==> src/rtl/instruction_fetch_pkg.sv <==
// Shared types and constants for the instruction fetch front end.
package instruction_fetch_pkg;

    localparam int XLEN = 32;
    localparam int ILEN = 32;

    // First PC fetched out of reset.
    localparam logic [XLEN-1:0] RESET_VECTOR = 32'h0000_0000;

    // Canonical no-op (addi x0, x0, 0).
    localparam logic [ILEN-1:0] NOP = 32'h0000_0013;

    // Sequential fetch step, one 32-bit word.
    localparam logic [XLEN-1:0] PC_STEP = 32'h0000_0004;

    // One buffered fetch result as seen by the decoder.
    typedef struct packed {
        logic [ILEN-1:0] instruction;
        logic [XLEN-1:0] pc;
        logic            fault;
    } fetch_entry_t;

    // Forces a PC onto a word boundary; low two bits are never meaningful.
    function automatic logic [XLEN-1:0] align_pc(input logic [XLEN-1:0] addr);
        return {addr[XLEN-1:2], 2'b00};
    endfunction

    // Circular-buffer index advance for buffers whose depth need not be a power of two.
    function automatic int wrap_inc(input int idx, input int depth);
        return (idx >= depth - 1) ? 0 : idx + 1;
    endfunction

endpackage

==> src/rtl/instruction_fetch_fifo.sv <==
// Small synchronous FIFO of fetch entries with a single-cycle flush.
// The head entry is read straight out of the storage registers so the
// decoder-facing outputs come from flops. Push and pop in the same cycle
// are allowed at any fill level, including full.
module instruction_fetch_fifo
    import instruction_fetch_pkg::*;
#(
    parameter int DEPTH = 4,
    localparam int PW = (DEPTH > 1) ? $clog2(DEPTH) : 1,
    localparam int CW = $clog2(DEPTH + 1)
) (
    input  logic          clk,
    input  logic          rst_n,
    input  logic          flush,
    input  logic          push,
    input  fetch_entry_t  push_entry,
    input  logic          pop,
    output fetch_entry_t  head,
    output logic          empty,
    output logic [CW-1:0] count
);

    fetch_entry_t  mem_r [DEPTH];
    logic [PW-1:0] rd_ptr_r;
    logic [PW-1:0] wr_ptr_r;
    logic [CW-1:0] count_r;

    logic          do_pop_s;
    logic          do_push_s;

    // Qualify push/pop against the current fill level.
    always_comb begin
        do_pop_s  = pop && (count_r != {CW{1'b0}});
        do_push_s = push && ((count_r != CW'(DEPTH)) || do_pop_s);
    end

    // Read/write pointers and occupancy; flush empties the buffer in one cycle.
    always_ff @(posedge clk or negedge rst_n) begin
        if (!rst_n) begin
            rd_ptr_r <= {PW{1'b0}};
            wr_ptr_r <= {PW{1'b0}};
            count_r  <= {CW{1'b0}};
        end else if (flush) begin
            rd_ptr_r <= {PW{1'b0}};
            wr_ptr_r <= {PW{1'b0}};
            count_r  <= {CW{1'b0}};
        end else begin
            if (do_push_s) begin
                wr_ptr_r <= PW'(wrap_inc(int'(wr_ptr_r), DEPTH));
            end
            if (do_pop_s) begin
                rd_ptr_r <= PW'(wrap_inc(int'(rd_ptr_r), DEPTH));
            end
            case ({do_push_s, do_pop_s})
                2'b10:   count_r <= count_r + CW'(1);
                2'b01:   count_r <= count_r - CW'(1);
                default: count_r <= count_r;
            endcase
        end
    end

    // Entry storage; cleared on reset so the head reads as all-zero afterwards.
    always_ff @(posedge clk or negedge rst_n) begin
        if (!rst_n) begin
            for (int i = 0; i < DEPTH; i++) begin
                mem_r[i] <= '0;
            end
        end else if (do_push_s && !flush) begin
            mem_r[wr_ptr_r] <= push_entry;
        end
    end

    assign head  = mem_r[rd_ptr_r];
    assign empty = (count_r == {CW{1'b0}});
    assign count = count_r;

endmodule

==> src/rtl/instruction_fetch.sv <==
// Instruction fetch: owns the PC, issues in-order word reads to instruction
// memory, buffers returned words together with their PC and hands them to the
// decoder over valid/ready. Redirects flush the buffer and arm a drop counter
// so responses to requests issued before the redirect are thrown away.
//
// Requests are only issued when a buffer slot is guaranteed for the response
// (outstanding + buffered < FIFO_DEPTH), because memory responses cannot be
// back-pressured.
module instruction_fetch
    import instruction_fetch_pkg::*;
#(
    parameter logic [31:0] RESET_PC   = RESET_VECTOR,
    parameter int          FIFO_DEPTH = 4
) (
    input  logic        clk,
    input  logic        rst_n,
    output logic        imem_req_valid,
    input  logic        imem_req_ready,
    output logic [31:0] imem_req_addr,
    input  logic        imem_rsp_valid,
    input  logic [31:0] imem_rsp_data,
    input  logic        imem_rsp_err,
    output logic        inst_valid,
    input  logic        inst_ready,
    output logic [31:0] instruction,
    output logic [31:0] inst_pc,
    output logic        inst_fault,
    input  logic        redirect_valid,
    input  logic [31:0] redirect_pc
);

    localparam int CW = $clog2(FIFO_DEPTH + 1);
    localparam int PW = $clog2(FIFO_DEPTH);

    // Architectural fetch state.
    logic [XLEN-1:0] pc_r;
    logic [CW-1:0]   outstanding_r;
    logic [CW-1:0]   drop_r;

    // In-order queue of PCs for requests whose responses will be kept.
    logic [XLEN-1:0] pcq_mem_r [FIFO_DEPTH];
    logic [PW-1:0]   pcq_rd_r;
    logic [PW-1:0]   pcq_wr_r;

    // Next-state and control signals.
    logic [XLEN-1:0] pc_next_s;
    logic [CW-1:0]   outstanding_next_s;
    logic [CW-1:0]   drop_next_s;
    logic [CW:0]     in_use_s;
    logic            credit_s;
    logic            req_valid_s;
    logic            req_fire_s;
    logic            rsp_drop_s;
    logic            rsp_keep_s;

    // Buffer interface.
    fetch_entry_t    fifo_push_entry_s;
    fetch_entry_t    fifo_head_s;
    logic            fifo_empty_s;
    logic [CW-1:0]   fifo_count_s;
    logic            fifo_pop_s;

    // Credit check, request issue and response classification.
    always_comb begin
        in_use_s    = {1'b0, outstanding_r} + {1'b0, fifo_count_s};
        credit_s    = (in_use_s < (CW+1)'(FIFO_DEPTH));
        req_valid_s = !redirect_valid && credit_s;
        req_fire_s  = req_valid_s && imem_req_ready;
        rsp_drop_s  = imem_rsp_valid && (redirect_valid || (drop_r != {CW{1'b0}}));
        rsp_keep_s  = imem_rsp_valid && !rsp_drop_s;
        fifo_pop_s  = !fifo_empty_s && inst_ready;

        fifo_push_entry_s.instruction = imem_rsp_data;
        fifo_push_entry_s.pc          = pcq_mem_r[pcq_rd_r];
        fifo_push_entry_s.fault       = imem_rsp_err;
    end

    // Next PC, outstanding-request count and stale-response drop count.
    always_comb begin
        pc_next_s          = pc_r;
        outstanding_next_s = outstanding_r;
        drop_next_s        = drop_r;

        if (redirect_valid) begin
            pc_next_s = align_pc(redirect_pc);
        end else if (req_fire_s) begin
            pc_next_s = pc_r + PC_STEP;
        end else begin
            pc_next_s = pc_r;
        end

        case ({req_fire_s, imem_rsp_valid})
            2'b10:   outstanding_next_s = outstanding_r + CW'(1);
            2'b01:   outstanding_next_s = outstanding_r - CW'(1);
            default: outstanding_next_s = outstanding_r;
        endcase

        // Everything still in flight at a redirect is stale; a response landing
        // in the redirect cycle itself is discarded here and not counted again.
        if (redirect_valid) begin
            if (imem_rsp_valid && (outstanding_r != {CW{1'b0}})) begin
                drop_next_s = outstanding_r - CW'(1);
            end else begin
                drop_next_s = outstanding_r;
            end
        end else if (rsp_drop_s) begin
            drop_next_s = drop_r - CW'(1);
        end else begin
            drop_next_s = drop_r;
        end
    end

    // PC and request/drop counters.
    always_ff @(posedge clk or negedge rst_n) begin
        if (!rst_n) begin
            pc_r          <= RESET_PC;
            outstanding_r <= {CW{1'b0}};
            drop_r        <= {CW{1'b0}};
        end else begin
            pc_r          <= pc_next_s;
            outstanding_r <= outstanding_next_s;
            drop_r        <= drop_next_s;
        end
    end

    // PC queue pointers; a redirect forgets every PC still waiting for data.
    always_ff @(posedge clk or negedge rst_n) begin
        if (!rst_n) begin
            pcq_rd_r <= {PW{1'b0}};
            pcq_wr_r <= {PW{1'b0}};
        end else if (redirect_valid) begin
            pcq_rd_r <= {PW{1'b0}};
            pcq_wr_r <= {PW{1'b0}};
        end else begin
            if (req_fire_s) begin
                pcq_wr_r <= PW'(wrap_inc(int'(pcq_wr_r), FIFO_DEPTH));
            end
            if (rsp_keep_s) begin
                pcq_rd_r <= PW'(wrap_inc(int'(pcq_rd_r), FIFO_DEPTH));
            end
        end
    end

    // PC queue storage, written with the address of each accepted request.
    always_ff @(posedge clk or negedge rst_n) begin
        if (!rst_n) begin
            for (int i = 0; i < FIFO_DEPTH; i++) begin
                pcq_mem_r[i] <= {XLEN{1'b0}};
            end
        end else if (req_fire_s) begin
            pcq_mem_r[pcq_wr_r] <= pc_r;
        end
    end

    instruction_fetch_fifo #(
        .DEPTH (FIFO_DEPTH)
    ) u_fifo (
        .clk        (clk),
        .rst_n      (rst_n),
        .flush      (redirect_valid),
        .push       (rsp_keep_s),
        .push_entry (fifo_push_entry_s),
        .pop        (fifo_pop_s),
        .head       (fifo_head_s),
        .empty      (fifo_empty_s),
        .count      (fifo_count_s)
    );

    // Request valid is forced low while reset is held, independent of any clock.
    assign imem_req_valid = req_valid_s && rst_n;
    assign imem_req_addr  = pc_r;

    assign inst_valid  = !fifo_empty_s;
    assign instruction = fifo_head_s.instruction;
    assign inst_pc     = fifo_head_s.pc;
    assign inst_fault  = fifo_head_s.fault;

endmodule

==> config.mk <==
export PLATFORM = ihp-sg13g2
export DESIGN_NAME = instruction_fetch
export DESIGN_NICKNAME = d
export VERILOG_FILES = /design/src/rtl/instruction_fetch_pkg.sv /design/src/rtl/instruction_fetch_fifo.sv /design/src/rtl/instruction_fetch.sv
export SDC_FILE = /design/constraint.sdc
export NUM_CORES = 1
export LEC_CHECK = 0
export BUFFER_PORTS_ARGS = -buffer_cell sg13g2_buf_2
export CORE_ASPECT_RATIO = 1.2
export CORE_MARGIN = 20
export CORE_UTILIZATION = 45
export DETAILED_ROUTE_END_ITERATION = 10
export GPL_ROUTABILITY_DRIVEN = 0
export HOLD_SLACK_MARGIN = 0.05
export PLACE_DENSITY = 0.65
export SETUP_SLACK_MARGIN = 0.4
export SYNTH_ARGS = -nofsm -noshare
export SYNTH_HDL_FRONTEND = slang
export SYNTH_SLANG_ARGS = --single-unit
==> constraint.sdc <==
create_clock -name clk -period 2 [get_ports clk]
set_clock_uncertainty 0.05 [all_clocks]
set_input_delay 0.4 -clock clk [delete_from_list [all_inputs] [get_ports clk]]
set_output_delay 0.4 -clock clk [all_outputs]
set_load 0.005 [all_outputs]
# == Yosys cells after proc, flatten, opt, wreduce, memory -nomap -nowiden ==
# Index checks and enable logic that the tools add are counted.
# classes
add_sub_neg,11
magnitude_cmp,11
eq_ne,5
n_mux,32
bitwise,4
reduce_logical,28
# ops
op,count
$bwmux 260,1
$mux 65,3
$mux 32,5
$bmux 65 s2,1
$demux 65 s2,1
$bwmux 128,1
$bmux 32 s2,1
$demux 32 s2,1
$add 32x3->32 const B,1
$mux 2,12
$ge 3x3->1 const B,4
$logic_and 1x1->1,12
$mux 3,4
$not 2->3,4
$pmux 3 s2,2
$reduce_bool 2->1,6
$reduce_bool 3->1,4
$sub 3x1->3 const B,3
$add 2x1->2 const B,4
$ge 2x2->1 const B,4
$add 3x1->3 const B,2
$lt 3x1->1 const B,2
$add 3x3->4,1
$eq 2x1->1 const B,2
6 further kinds,10
# totals
regBits,437
inputBits,71
out_inout_bits,99
elab_cells,115

# == Longest topological paths before layout ==
# Gate-level depths: netlist of the first run.
# logic_depth
ltp_word,9
ltp_mapped,10
mapped_depth_nobuf,5

# == By module ==
# A second synthesis of the first run with hierarchy kept.
# unflattened
hier_cells,1309
hier_area_um2,36312.9
# modules_own_cells
module,instances,cells_per_inst,area_each_um2,seq_area_each_um2
instruction_fetch_fifo,1,689,21810.9,13080.0
instruction_fetch,1,620,14502.0,7838.2

# == Worst setup path before layout of the first run ==
# No wires, ideal clock.
# synth_timing
path_type,input port to flip-flop
from,input imem_rsp_valid
to,register u_fifo.mem_r[133] in the netlist's numbering
setup_time_ps,118
arrival_ps,1342
required_time_ps,1832
path_slack_ps,491
cell_stages,10
path_buffers,5
path_cell_list,buf_8 > nor2b_2 > and2_1 > buf_4 > and2_1 > buf_2 > nand3b_1 > buf_4 > buf_8 > mux2_1
# synth_between
elab_chain_len,5
# synth_lines
item,line,source
"start, declared",instruction_fetch.sv:20,"input logic imem_rsp_valid,"
$logic_and 1x1->1,instruction_fetch.sv:69,rsp_drop_s = imem_rsp_valid && (redirect_valid || (drop_r != {CW{1'b0}}));
$logic_not 1->1,instruction_fetch.sv:70,rsp_keep_s = imem_rsp_valid && !rsp_drop_s;
$logic_and 1x1->1 (*),instruction_fetch.sv:70,
$logic_and 1x1->1 (*),instruction_fetch_fifo.sv:34,do_push_s = push && ((count_r != CW'(DEPTH)) || do_pop_s);
$logic_and 1x1->1 (*),instruction_fetch_fifo.sv:68,end else if (do_push_s && !flush) begin
"end signal, assigned by index",instruction_fetch_fifo.sv:69,mem_r[wr_ptr_r] <= push_entry;
"end, declared",instruction_fetch_fifo.sv:23,fetch_entry_t mem_r [DEPTH];
# Every way passes the cells marked *; elsewhere a longest branch is shown, timed or not.
# A chain may end at the register's enable or synchronous reset.

# == Worst setup path after layout of the first run ==
# layout_timing
from,register u_fifo.rd_ptr_r[0]
to,output instruction[16]
# layout_between
elab_chain_len,4
# layout_lines
item,line,source
"start, declared",instruction_fetch_fifo.sv:24,logic [PW-1:0] rd_ptr_r;
"start signal, assigned",instruction_fetch_fifo.sv:40,rd_ptr_r <= {PW{1'b0}};
"start signal, assigned",instruction_fetch_fifo.sv:44,rd_ptr_r <= {PW{1'b0}};
"start signal, assigned",instruction_fetch_fifo.sv:52,"rd_ptr_r <= PW'(wrap_inc(int'(rd_ptr_r), DEPTH));"
$not 2->3 (implied by the code),instruction_fetch_fifo.sv:73,assign head = mem_r[rd_ptr_r];
$bmux 65 s2,instruction_fetch_fifo.sv:73,
$mux 65 (implied by the code) (2 in a row),instruction_fetch_fifo.sv:73,
"end, declared",instruction_fetch.sv:25,"output logic [31:0] instruction,"
# No other way between the ends. The select of a mux whose other input is x is not followed.

==> summary.md, run 1 <==
| Metric | Value |
|---|---|
| CP max stage cell | mux4_1 |
| Cts bufs inserted | 62 |
| Top-Level Pins | between 150 and 200 |
| Setup Total Neg Slack | 0 ns |
| Top FF cell, synth | dfrbpq_1 |
| Max-fanout violation count | 0 |
| Die Ht | ~350 µm |
| Synth Warn # | 1 |
| Largest net degree at the start of global routing | 9 |
| IR drop worst, VDD | 0.00519 V |
| Layout cell share with drive strength beyond 1 | between 20% and 30% |
| Congestion Overflow GR | 0 |
| Fmax | approximately 640 MHz |
| Rows | 81 |
| Register area | 20500 µm² |
| H-tree levels | 3 |
| Slew headroom | between 80% and 90% |
| Core area | 78800 µm² |
| 1st-iter DRT viols | approximately 480 |
| Routed via count | between 10000 and 15000 |
| Gr usage total | approximately 7.7% |
| Commonest non-fill, non-tap cell in the layout | dfrbpq_1 |
| Max-cap viol count | 0 |
| Max Transition Viols Final | 0 |
| Final worst slack | about 0.45 ns |
| Hold Fails Final Rpt | 0 |
| #FFs+latches synth | around 420 |
| Fin crit share | around 78% |
| Combinational share of power | 19.8% |
| Detailed Route WL | slightly above 60000 µm |
| Antenna fix cells | 0 |
| PD cells | just under 700 nW/µm² |
| Multi-input gate area | ~13000 µm² |
| Mean number of vias per cell | roughly 6.8 |
| Post-synthesis sequential area ratio | 57.3% |
| Vias in the first global route | between 10000 and 15000 |
| DRC viols | 0 |
| Initial antenna violation count | 0 |
| Hold buffers post-CTS | 0 |
| Routed WL per cell | 37.1 µm |
| PortBufs | 163 |
| Critical Path End Type | output pin |
| Cell area after layout | slightly above 40000 µm² |
| Synthesized area per cell | about 27 µm² |
| Clock Tree Root | buf_16 |
| Max Buffers Root-to-Sink | 3 |
| Clock share of power | 26.0% |
| # setup viols final | 0 |
| Antenna-violating nets left | 0 |
| Fillers | 4025 |
| Number of detailed-route iterations in the first pass | 4 |
| Dpl ws | 0.119 ns |
| Buffer and inverter count on the worst path | 4 |
| Nets@finish | 1728 |
| Worst-margin pin slew | 0.389 ns |
| Family with the most delay on the worst path | buffers and inverters |
| CTS tree | done |
| Synth unique cells | 38 |
| Post-Synthesis Cell Area | between 30000 and 40000 µm² |
| Internal | between 20000 and 25000 µW |
| Critical Path Source Type | register |
| CP max stage delay | 0.23 ns |
| DP HPWL | about 47000 µm |
| Hold_ws | ~0.23 ns |
| Initial core utilization | 45.5% |
| Leakage | 2.71 µW |
| NetSw | about 5300 µW |
| WS Path Type | reg2out |
| Tap cells | 0 |
| Later-pin clock latency in the skew report | a little under 0.3 ns |
| Sw Share | 19.0% |
| Commonest non-fill, non-tap cells in the layout | dfrbpq_1 (417), mux2_1 (382), buf_2 (215), buf_1 (160), mux4_1 (93) |
| Area grow syn2layout | 13.9% |
| Area of placed instances | 37200 µm² |
| Worst endpoint data arrival time | 1.10 ns |
| Clock sink count | between 400 and 500 |
| Class of the worst hold path | in2reg |
| Flop pwr share | 54.2% |
| Crit path time final | 1.55 ns |
| Global-route wire length before repair | between 90000 and 100000 µm |
| CP max FO | 7 |
| Worst-path cell chain | buf_16 > buf_4 > buf_8 > mux4_1 > buf_2 |
| RSZ-0062 raised after global routing | true |
| Die area | roughly 100000 µm² |
| Syn Inst Count | 1304 |
| Finished Core Util | between 50 and 60% |
| Worst EP required | around 1.6 ns |
| Outcome | finished, final reports clean |
| Die Wd | 298 µm |
| Worst-path clk slew | 0.02 ns |
[final timing paths]
kind | endpoint | startpoint | slack (ns) | depth (start not counted)
min in group asynchronous | pcq_mem_r[120] | rst_n | 0.50 | 2
max in group asynchronous | u_fifo.mem_r[10] | rst_n | 0.78 | 4
min reg2reg | u_fifo.mem_r[159] | u_fifo.mem_r[159] | 0.26 | 1
max | instruction[16] | u_fifo.rd_ptr_r[0] | 0.45 | 5
min | imem_req_addr[9] | redirect_pc[9] | 0.23 | 3
max reg2reg | pcq_mem_r[48] | u_fifo.count[1] | 0.49 | 6
[tightest hold or removal path, delay by kind of cell]
kind / cells / cell delay, ns
buffers and inverters: 1 / 0.06
AND/OR/NAND/NOR: 1 / 0.04
AO/OA/AOI/OAI: 1 / 0.04
[state kept, by name, summed over array words and instances, names as in the netlist]
| signal | count |
|---|---|
| u_fifo.mem_r | 252 |
| outstanding_r | 3 |
| pcq_wr_r | 2 |
| pcq_rd_r | 2 |
| drop_r | 3 |
| pcq_mem_r | 120 |
| u_fifo.wr_ptr_r | 2 |
| u_fifo.count | 3 |
| u_fifo.rd_ptr_r | 2 |
| imem_req_addr | 30 |
[Yosys cell counts, types with 8 or more instances]
master | n | area share [%]
buf_1 | 41 | 0.83
inv_1 | 21 | 0.32
nand3_1 | 21 | 0.53
nand2_1 | 42 | 0.85
dfrbpq_1 | 419 | 57
a21oi_1 | 12 | 0.30
buf_4 | 20 | 0.81
o21ai_1 | 29 | 0.73
xnor2_1 | 14 | 0.57
nand4_1 | 15 | 0.46
mux2_1 | 382 | 19
and2_1 | 8 | 0.20
mux4_1 | 93 | 9.9
a22oi_1 | 11 | 0.33
nor2_1 | 21 | 0.43
buf_2 | 27 | 0.68
buf_8 | 43 | 2.8
nor3_1 | 11 | 0.28
[cell type report]
| class | count | area share [%] |
|---|---|---|
| flip-flops and latches | 419 | 50.3 |
| multi-input cells | 725 | 31.9 |
| repair buffers | 424 | 10.1 |
| clock buffers | 66 | 7.34 |
| inverters | 21 | 0.280 |
| tie cells | 4 | 0.0712 |
[repair_timing]
item                                    CTS  global route
setup buffers                            10             6
pin swaps                                 2             5
resized for setup                        41            29
endpoints found under the setup margin  119           211
[cells by family after synthesis]
family,Yosys count,share of synthesized area (%)
muxes,479,29.5
DFF,419,57.3
and+or+nand+nor,168,4.43
buffers and inverters,159,6.36
AOI/OAI and AO/OA,60,1.67
xor gates and xnor gates,18,0.730
other,1,0.0203
[power by group through the flow]
| stage | logic (µW) | registers, µW | clock network [µW] |
|---|---|---|---|
| after detailed placement | 5380 | 15200 | 0 |
| after floorplan | 3970 | 14800 | 0 |
| after global routing | 5980 | 15200 | 7570 |
| final | 5510 | 15000 | 7220 |
| after global placement | 5330 | 15100 | 0 |
| after CTS | 5580 | 15100 | 7290 |
[per-stage QoR]
step,total power [µW],std cells
final,27800,1659
after CTS,27900,1653
after detailed placement,20500,1577
after global placement,20400,1577
after floorplan,18800,1307
after global routing,28800,1659
[layer usage]
metal   routed length (µm)  global-route usage [%]  part of all wire (%)
Metal5                   0                       0                     0
Metal2               31600                    18.0                    51
Metal3               29300                    13.2                    48
Metal4                 629                       0                   1.0
Note: power is estimated with default switching activity, not from simulation.
==> run 2: changes to the inputs <==
Clock period 2 ns to 1.5 ns, I/O delays scaled along.
==> run 2 against run 1 <==
  * The flow now finishes with violations (setup timing)
  * Register-to-register slack got worse by 0.50 ns
  * Flip-flop and latch count unchanged
  * Final cell count increased by 7.6%
==> summary.md, run 2 (synthesis results as in run 1) <==
| Metric | Value |
|---|---|
| Outcome | complete, but fails checks |
| Violated checks | setup timing |
| Leakage | 2.53 µW (-6.5%) |
| Cts bufs inserted | 62 (unchanged) |
| Hold Fails Final Rpt | 0 (unchanged) |
| Tap cells | 0 (unchanged) |
| Max reg flops | 252 (unchanged) |
| Nets@finish | 1854 (+7.3%) |
| Crit path time final | between 1.5 and 2 ns |
| Slew headroom | 90.7% (+6.2 points) |
| Max Transition Viols Final | 0 (unchanged) |
| Family with the most delay on the worst path | simple AND/OR/NAND/NOR gates |
| Area grow syn2layout | 29.7% |
| Final worst slack | -0.0107 ns (-0.458 ns) |
| Initial antenna violation count | 0 (unchanged) |
| Worst-path clk slew | 0.02 ns (about the same) |
| Buffer and inverter count on the worst path | 2 (-2) |
| Finished Core Util | 59.0% (+7.2 points) |
| Clock Tree Root | buf_16 |
| Largest register by flop count | u_fifo.mem_r |
| WS Path Type | reg2reg |
| Initial core utilization | 45.5% (unchanged) |
| Routed via count | 12000 (+6.1%) |
| Max Buffers Root-to-Sink | 3 (unchanged) |
| Max-fanout violation count | 0 (unchanged) |
| Commonest non-fill, non-tap cell in the layout | dfrbpq_1 |
| Antenna fix cells | 0 (unchanged) |
| Worst EP required | 1.61 ns (+0.06 ns) |
| Largest net degree at the start of global routing | 9 (unchanged) |
| Fillers | 3538 (-12%) |
| Commonest non-fill, non-tap cells in the layout | dfrbpq_1 (398), mux2_1 (382), buf_2 (211), buf_16 (167), buf_1 (147) |
| Layout cell share with drive strength beyond 1 | 30.3% (+9.1 points) |
| Rows | 81 (unchanged) |
| Vias in the first global route | 13300 (+3.6%) |
| PortBufs | 163 (unchanged) |
| Die Ht | 349 µm (unchanged) |
| Later-pin clock latency in the skew report | 0.28 ns (about the same) |
| Clock sink count | 419 (unchanged) |
| 1st-iter DRT viols | 489 (+2.1%) |
| Top-Level Pins | 170 (unchanged) |
| Class of the worst hold path | in2reg |
| Die area | 104000 µm² (unchanged) |
| DRC viols | 0 (unchanged) |
| PD cells | 830 nW/µm² (+22%) |
| Die Wd | 298 µm (unchanged) |
| CP max FO | 4 (-3) |
| Fmax | around 660 MHz |
| Critical Path Source Type | register |
| CP max stage cell | nand4_1 |
| H-tree levels | 3 (unchanged) |
| CTS tree | done |
| # setup viols final | 1 (+1) |
| Worst-margin pin slew | 0.233 ns (-0.156 ns) |
| Mean number of vias per cell | 6.71 (-1.4%) |
| Multi-input gate area | 13200 µm² (+1.3%) |
| Critical Path End Type | register |
| CP max stage delay | 0.21 ns (-0.02 ns) |
| Routed WL per cell | 36.7 µm (-1.1%) |
| Worst endpoint data arrival time | 1.62 ns (+0.52 ns) |
| Register area | 20600 µm² (+0.17%) |
| Fin crit share | 101% |
| Dpl ws | -0.0654 ns (-0.185 ns) |
| Worst-path cell chain | nand4_1 > buf_2 > nor4_2 > buf_2 > nand4_1 > nor4_2 > mux2_1 |
| Max-cap viol count | 0 (unchanged) |
| Number of detailed-route iterations in the first pass | 4 (unchanged) |
| DP HPWL | 47400 µm (+1.7%) |
| Antenna-violating nets left | 0 (unchanged) |
| Detailed Route WL | 65500 µm (+6.5%) |
| Congestion Overflow GR | 0 (unchanged) |
| IR drop worst, VDD | 0.0140 V (+170%) |
| RSZ-0062 raised after global routing | true |
| Global-route wire length before repair | 99100 µm (+5.3%) |
| Gr usage total | 8.02% (+0.33 points) |
| Core area | 78800 µm² (unchanged) |
run 2: cell count changes in the layout (fill, tap and decap cells not counted), sizes merged:
cell / previous run / this run
buf: 490 / 616
run 2: cell type report:
type | count | share of cell area [%]
Tie cell | 4 | 0.0625
Multi-Input combinational cell | 725 | 28.4
Timing Repair Buffer | 550 | 20.6
Clock buffer | 66 | 6.45
Sequential cell | 419 | 44.3
Inverter | 21 | 0.250
run 2: final timing paths:
path | from | endpoint | slack (ns) | cells after the start
worst max-delay path | imem_req_addr[3] | imem_req_addr[29] | -0.01 | 7
worst min-delay path | redirect_pc[15] | imem_req_addr[15] | 0.14 | 3
worst max register to register | imem_req_addr[3] | imem_req_addr[29] | -0.01 | 7
worst min register to register | u_fifo.mem_r[75] | u_fifo.mem_r[75] | 0.26 | 1
max in group asynchronous | rst_n | u_fifo.mem_r[31] | 0.57 | 5
min in group asynchronous | rst_n | u_fifo.mem_r[188] | 0.38 | 2
run 2: timing repair:
action | CTS | global route
setup endpoints to repair | 494 | 507
setup buffers | 61 | 35
pin swaps | 28 | 34
resized for setup | 242 | 134
hold buffers | 0 | 0
run 2: per-stage QoR:
stage	power [µW]	cell area (µm²)	hold WS [ns]	setup TNS, ns	std cells
after floorplan	25200	36400	0.249	0	1307
after global placement	27400	38600	0.258	-2.25	1622
after detailed placement	27600	38600	0.259	-5.84	1623
after CTS	38100	44700	0.0896	0	1750
after global routing	39900	46400	0.0965	-0.397	1785
final	38600	46400	0.136	-0.0107	1785
run 2: routing by layer:
layer | track usage, % | up-vias | routed length [µm]
Metal4 | 0.0165 | 0 | 910
Metal1 | - | 6159 | -
Metal3 | 13.4 | 139 | 29900
Metal2 | 19.3 | 5673 | 34700
Metal5 | 0 | - | 0
run 2: worst min-delay path: stages:
cell and delay, ns:
buf_2 0.06, nand2_1 0.04, o21ai_1 0.04
run 2: report_power, final:
part           internal [µW]  switching, µW
logic                   5710           3120
registers              19000           1030
clock network           6390           3260
total                  31100           7410
==> run 3: changes to the inputs <==
Settings changed: CORE_UTILIZATION 45 to 30, PLACE_DENSITY 0.65 to 0.47.
==> run 3 against run 2 <==
  * The flow now finishes without violations
  * Die area increased by 43%
  * Count of clock-buffer cells in the layout unchanged
  * Combinational power about the same
  * Sequential power about the same
==> summary.md, run 3 (synthesis results as in run 1) <==
| Metric | Value |
|---|---|
| Outcome | finished, final reports clean |
| Metal4 wire length | 232 µm (-75%) |
| Commonest non-fill, non-tap cells in the layout | dfrbpq_1 (388), mux2_1 (382), buf_2 (223), buf_16 (148), buf_1 (133) |
| Flop pwr share | 51.9% (-0.2 points) |
| RSZ-0062 raised after global routing | true |
| Register area | 20600 µm² (about the same) |
| PD cells | 837 nW/µm² (+0.77%) |
| IR drop worst, VDD | 0.0113 V (-20%) |
| Area grow syn2layout | 29.0% |
| Congestion Overflow GR | 0 (unchanged) |
| Worst-path clk slew | 0.02 ns (about the same) |
| Dpl ws | -0.103 ns (-0.0380 ns) |
| Die area | 149000 µm² (+43%) |
| Max Buffers Root-to-Sink | 3 (unchanged) |
| Internal | 31100 µW (-0.10%) |
| Leakage | 4.94 µW (+95%) |
| Worst-path cell chain | buf_16 > buf_16 > buf_1 > mux4_1 > buf_2 |
| Max-cap viol count | 0 (unchanged) |
| Max reg flops | 252 (unchanged) |
| Layout cell share with drive strength beyond 1 | 31.5% (+1.3 points) |
| # setup viols final | 0 (-1) |
| Core area | 118000 µm² (+50%) |
| Total power | 38600 µW (+0.23%) |
| WS Path Type | reg2out |
| H-tree levels | 3 (unchanged) |
| CP max stage delay | 0.25 ns (+0.04 ns) |
| Routed via count | 11800 (-1.8%) |
| Clock sink count | 419 (unchanged) |
| Global-route wire length before repair | 103000 µm (+4.4%) |
| Gr usage total | 5.98% (-2.0 points) |
| Cts bufs inserted | 62 (unchanged) |
| CP max FO | 7 (+3) |
| Max-fanout violation count | 0 (unchanged) |
| CP max stage cell | mux4_1 |
| Largest net degree at the start of global routing | 9 (unchanged) |
| Fmax | 688 MHz (+3.9%) |
| Critical Path Source Type | register |
| Critical Path End Type | output pin |
| Family with the most delay on the worst path | buffers and inverters |
| Metal3 WL | 33900 µm (+13%) |
| Antenna-violating nets left | 0 (unchanged) |
| Final cell count without fillers | 1788 (+0.17%) |
| Rows | 99 (+22%) |
| Clock share of power | 25.3% (+0.3 points) |
| Commonest non-fill, non-tap cell in the layout | dfrbpq_1 |
| Cell area after layout | 46200 µm² (-0.54%) |
| Worst-margin pin slew | 0.249 ns (+0.0164 ns) |
| Antenna fix cells | 0 (unchanged) |
| Class of the worst hold path | in2reg |
| Combinational share of power | 22.8% (about the same) |
| Routed WL per cell | 39.0 µm (+6.1%) |
| R2R Setup Slk | 0.10 ns (+0.11 ns) |
| Clock Tree Root | buf_16 |
| Die Ht | 418 µm (+20%) |
| Buffer and inverter count on the worst path | 4 (+2) |
| Vias in the first global route | 13400 (+0.48%) |
| DP HPWL | 51500 µm (+8.7%) |
| Final worst slack | 0.0461 ns (+0.0568 ns) |
| 1st-iter DRT viols | 316 (-35%) |
| Hold_ws | 0.130 ns (-0.00635 ns) |
| Top-Level Pins | 170 (unchanged) |
| Later-pin clock latency in the skew report | 0.29 ns (about the same) |
| Mean number of vias per cell | 6.58 (-1.9%) |
| Worst endpoint data arrival time | 1.10 ns (-0.52 ns) |
| PortBufs | 163 (unchanged) |
| Sw Share | 19.5% (+0.26 points) |
| Cell mode on critical path | buf_16 |
| Die Wd | 355 µm (+19%) |
| Largest register by flop count | u_fifo.mem_r |
| Hold Fails Final Rpt | 0 (unchanged) |
| Initial core utilization | 30.4% (-15 points) |
| Worst EP required | 1.15 ns (-0.46 ns) |
| Metal2 wire length | 35600 µm (+2.6%) |
| Max Transition Viols Final | 0 (unchanged) |
| Fillers | 6810 (+92%) |
| Number of detailed-route iterations in the first pass | 4 (unchanged) |
| Detailed Route WL | 69700 µm (+6.3%) |
| Multi-input gate area | 13200 µm² (about the same) |
| Fin crit share | 96.9% (-3.8 points) |
| DRC viols | 0 (unchanged) |
| Slew headroom | 90.1% (-0.65 points) |
| Placed insts | 1622 (-0.062%) |
| NetSw | 7530 µW (+1.6%) |
| Nets@finish | 1857 (+0.16%) |
| CTS tree | done |
| Initial antenna violation count | 0 (unchanged) |
| Crit path time final | 1.45 ns (-0.0568 ns) |
| Area of placed instances | 38700 µm² (+0.25%) |
| Tap cells | 0 (unchanged) |
run 3: final timing paths:
path	depth (start not counted)	to	from
worst max-delay path	5	inst_fault	u_fifo.rd_ptr_r[0]
max in group asynchronous	4	imem_req_addr[23]	rst_n
min in group asynchronous	2	pcq_mem_r[40]	rst_n
worst min-delay path	3	imem_req_addr[11]	redirect_pc[11]
worst max register to register	7	imem_req_addr[29]	imem_req_addr[13]
worst min register to register	1	u_fifo.mem_r[69]	u_fifo.mem_r[69]
run 3: layout make-up:
cell class	count	area share, %
clock buffer	66	6.48
inverter	21	0.247
timing repair buffer	553	20.1
sequential	419	44.6
tie	4	0.0628
multi-input combinational	725	28.5
run 3: what timing repair did:
action / CTS / global route
gates resized for setup: 259 / 133
hold buffers: 0 / 0
setup buffers: 63 / 37
setup endpoints to repair: 504 / 506
pin swaps: 40 / 33
run 3: power groups by stage:
stage / Sequential [µW] / Combinational (µW) / Clock [µW]
after detailed placement: 20100 / 7710 / 0
after global routing: 20300 / 9570 / 10300
final: 20000 / 8830 / 9770
after global placement: 20100 / 7690 / 0
after floorplan: 19700 / 5470 / 0
after CTS: 20000 / 8600 / 9880
run 3: stage by stage:
| stage | utilization [%] | setup TNS (ns) |
|---|---|---|
| global placement | 32.9 | -7.75 |
| floorplan | - | 0 |
| global route | 39.2 | -1.94 |
| CTS | 38.1 | -0.238 |
| finish | 39.2 | 0 |
| detailed placement | 32.9 | -10.0 |
run 3: worst reg2reg max path: stages, from the launching register on:
cell and delay [ns]:
dfrbpq_1 0.20, nand4_1 0.18, nor4_2 0.17, buf_2 0.13, nand4_1 0.11, buf_2 0.13, nor4_2 0.12, mux2_1 0.19
run 3: metal layers:
layer   share of wire (%)  vias to the layer above  track usage, %
Metal1                  -                     6165               -
Metal2                 51                     5533            13.6
Metal3                 49                       62            10.6
Metal4               0.33                        0               0
Metal5                  0                        -               0
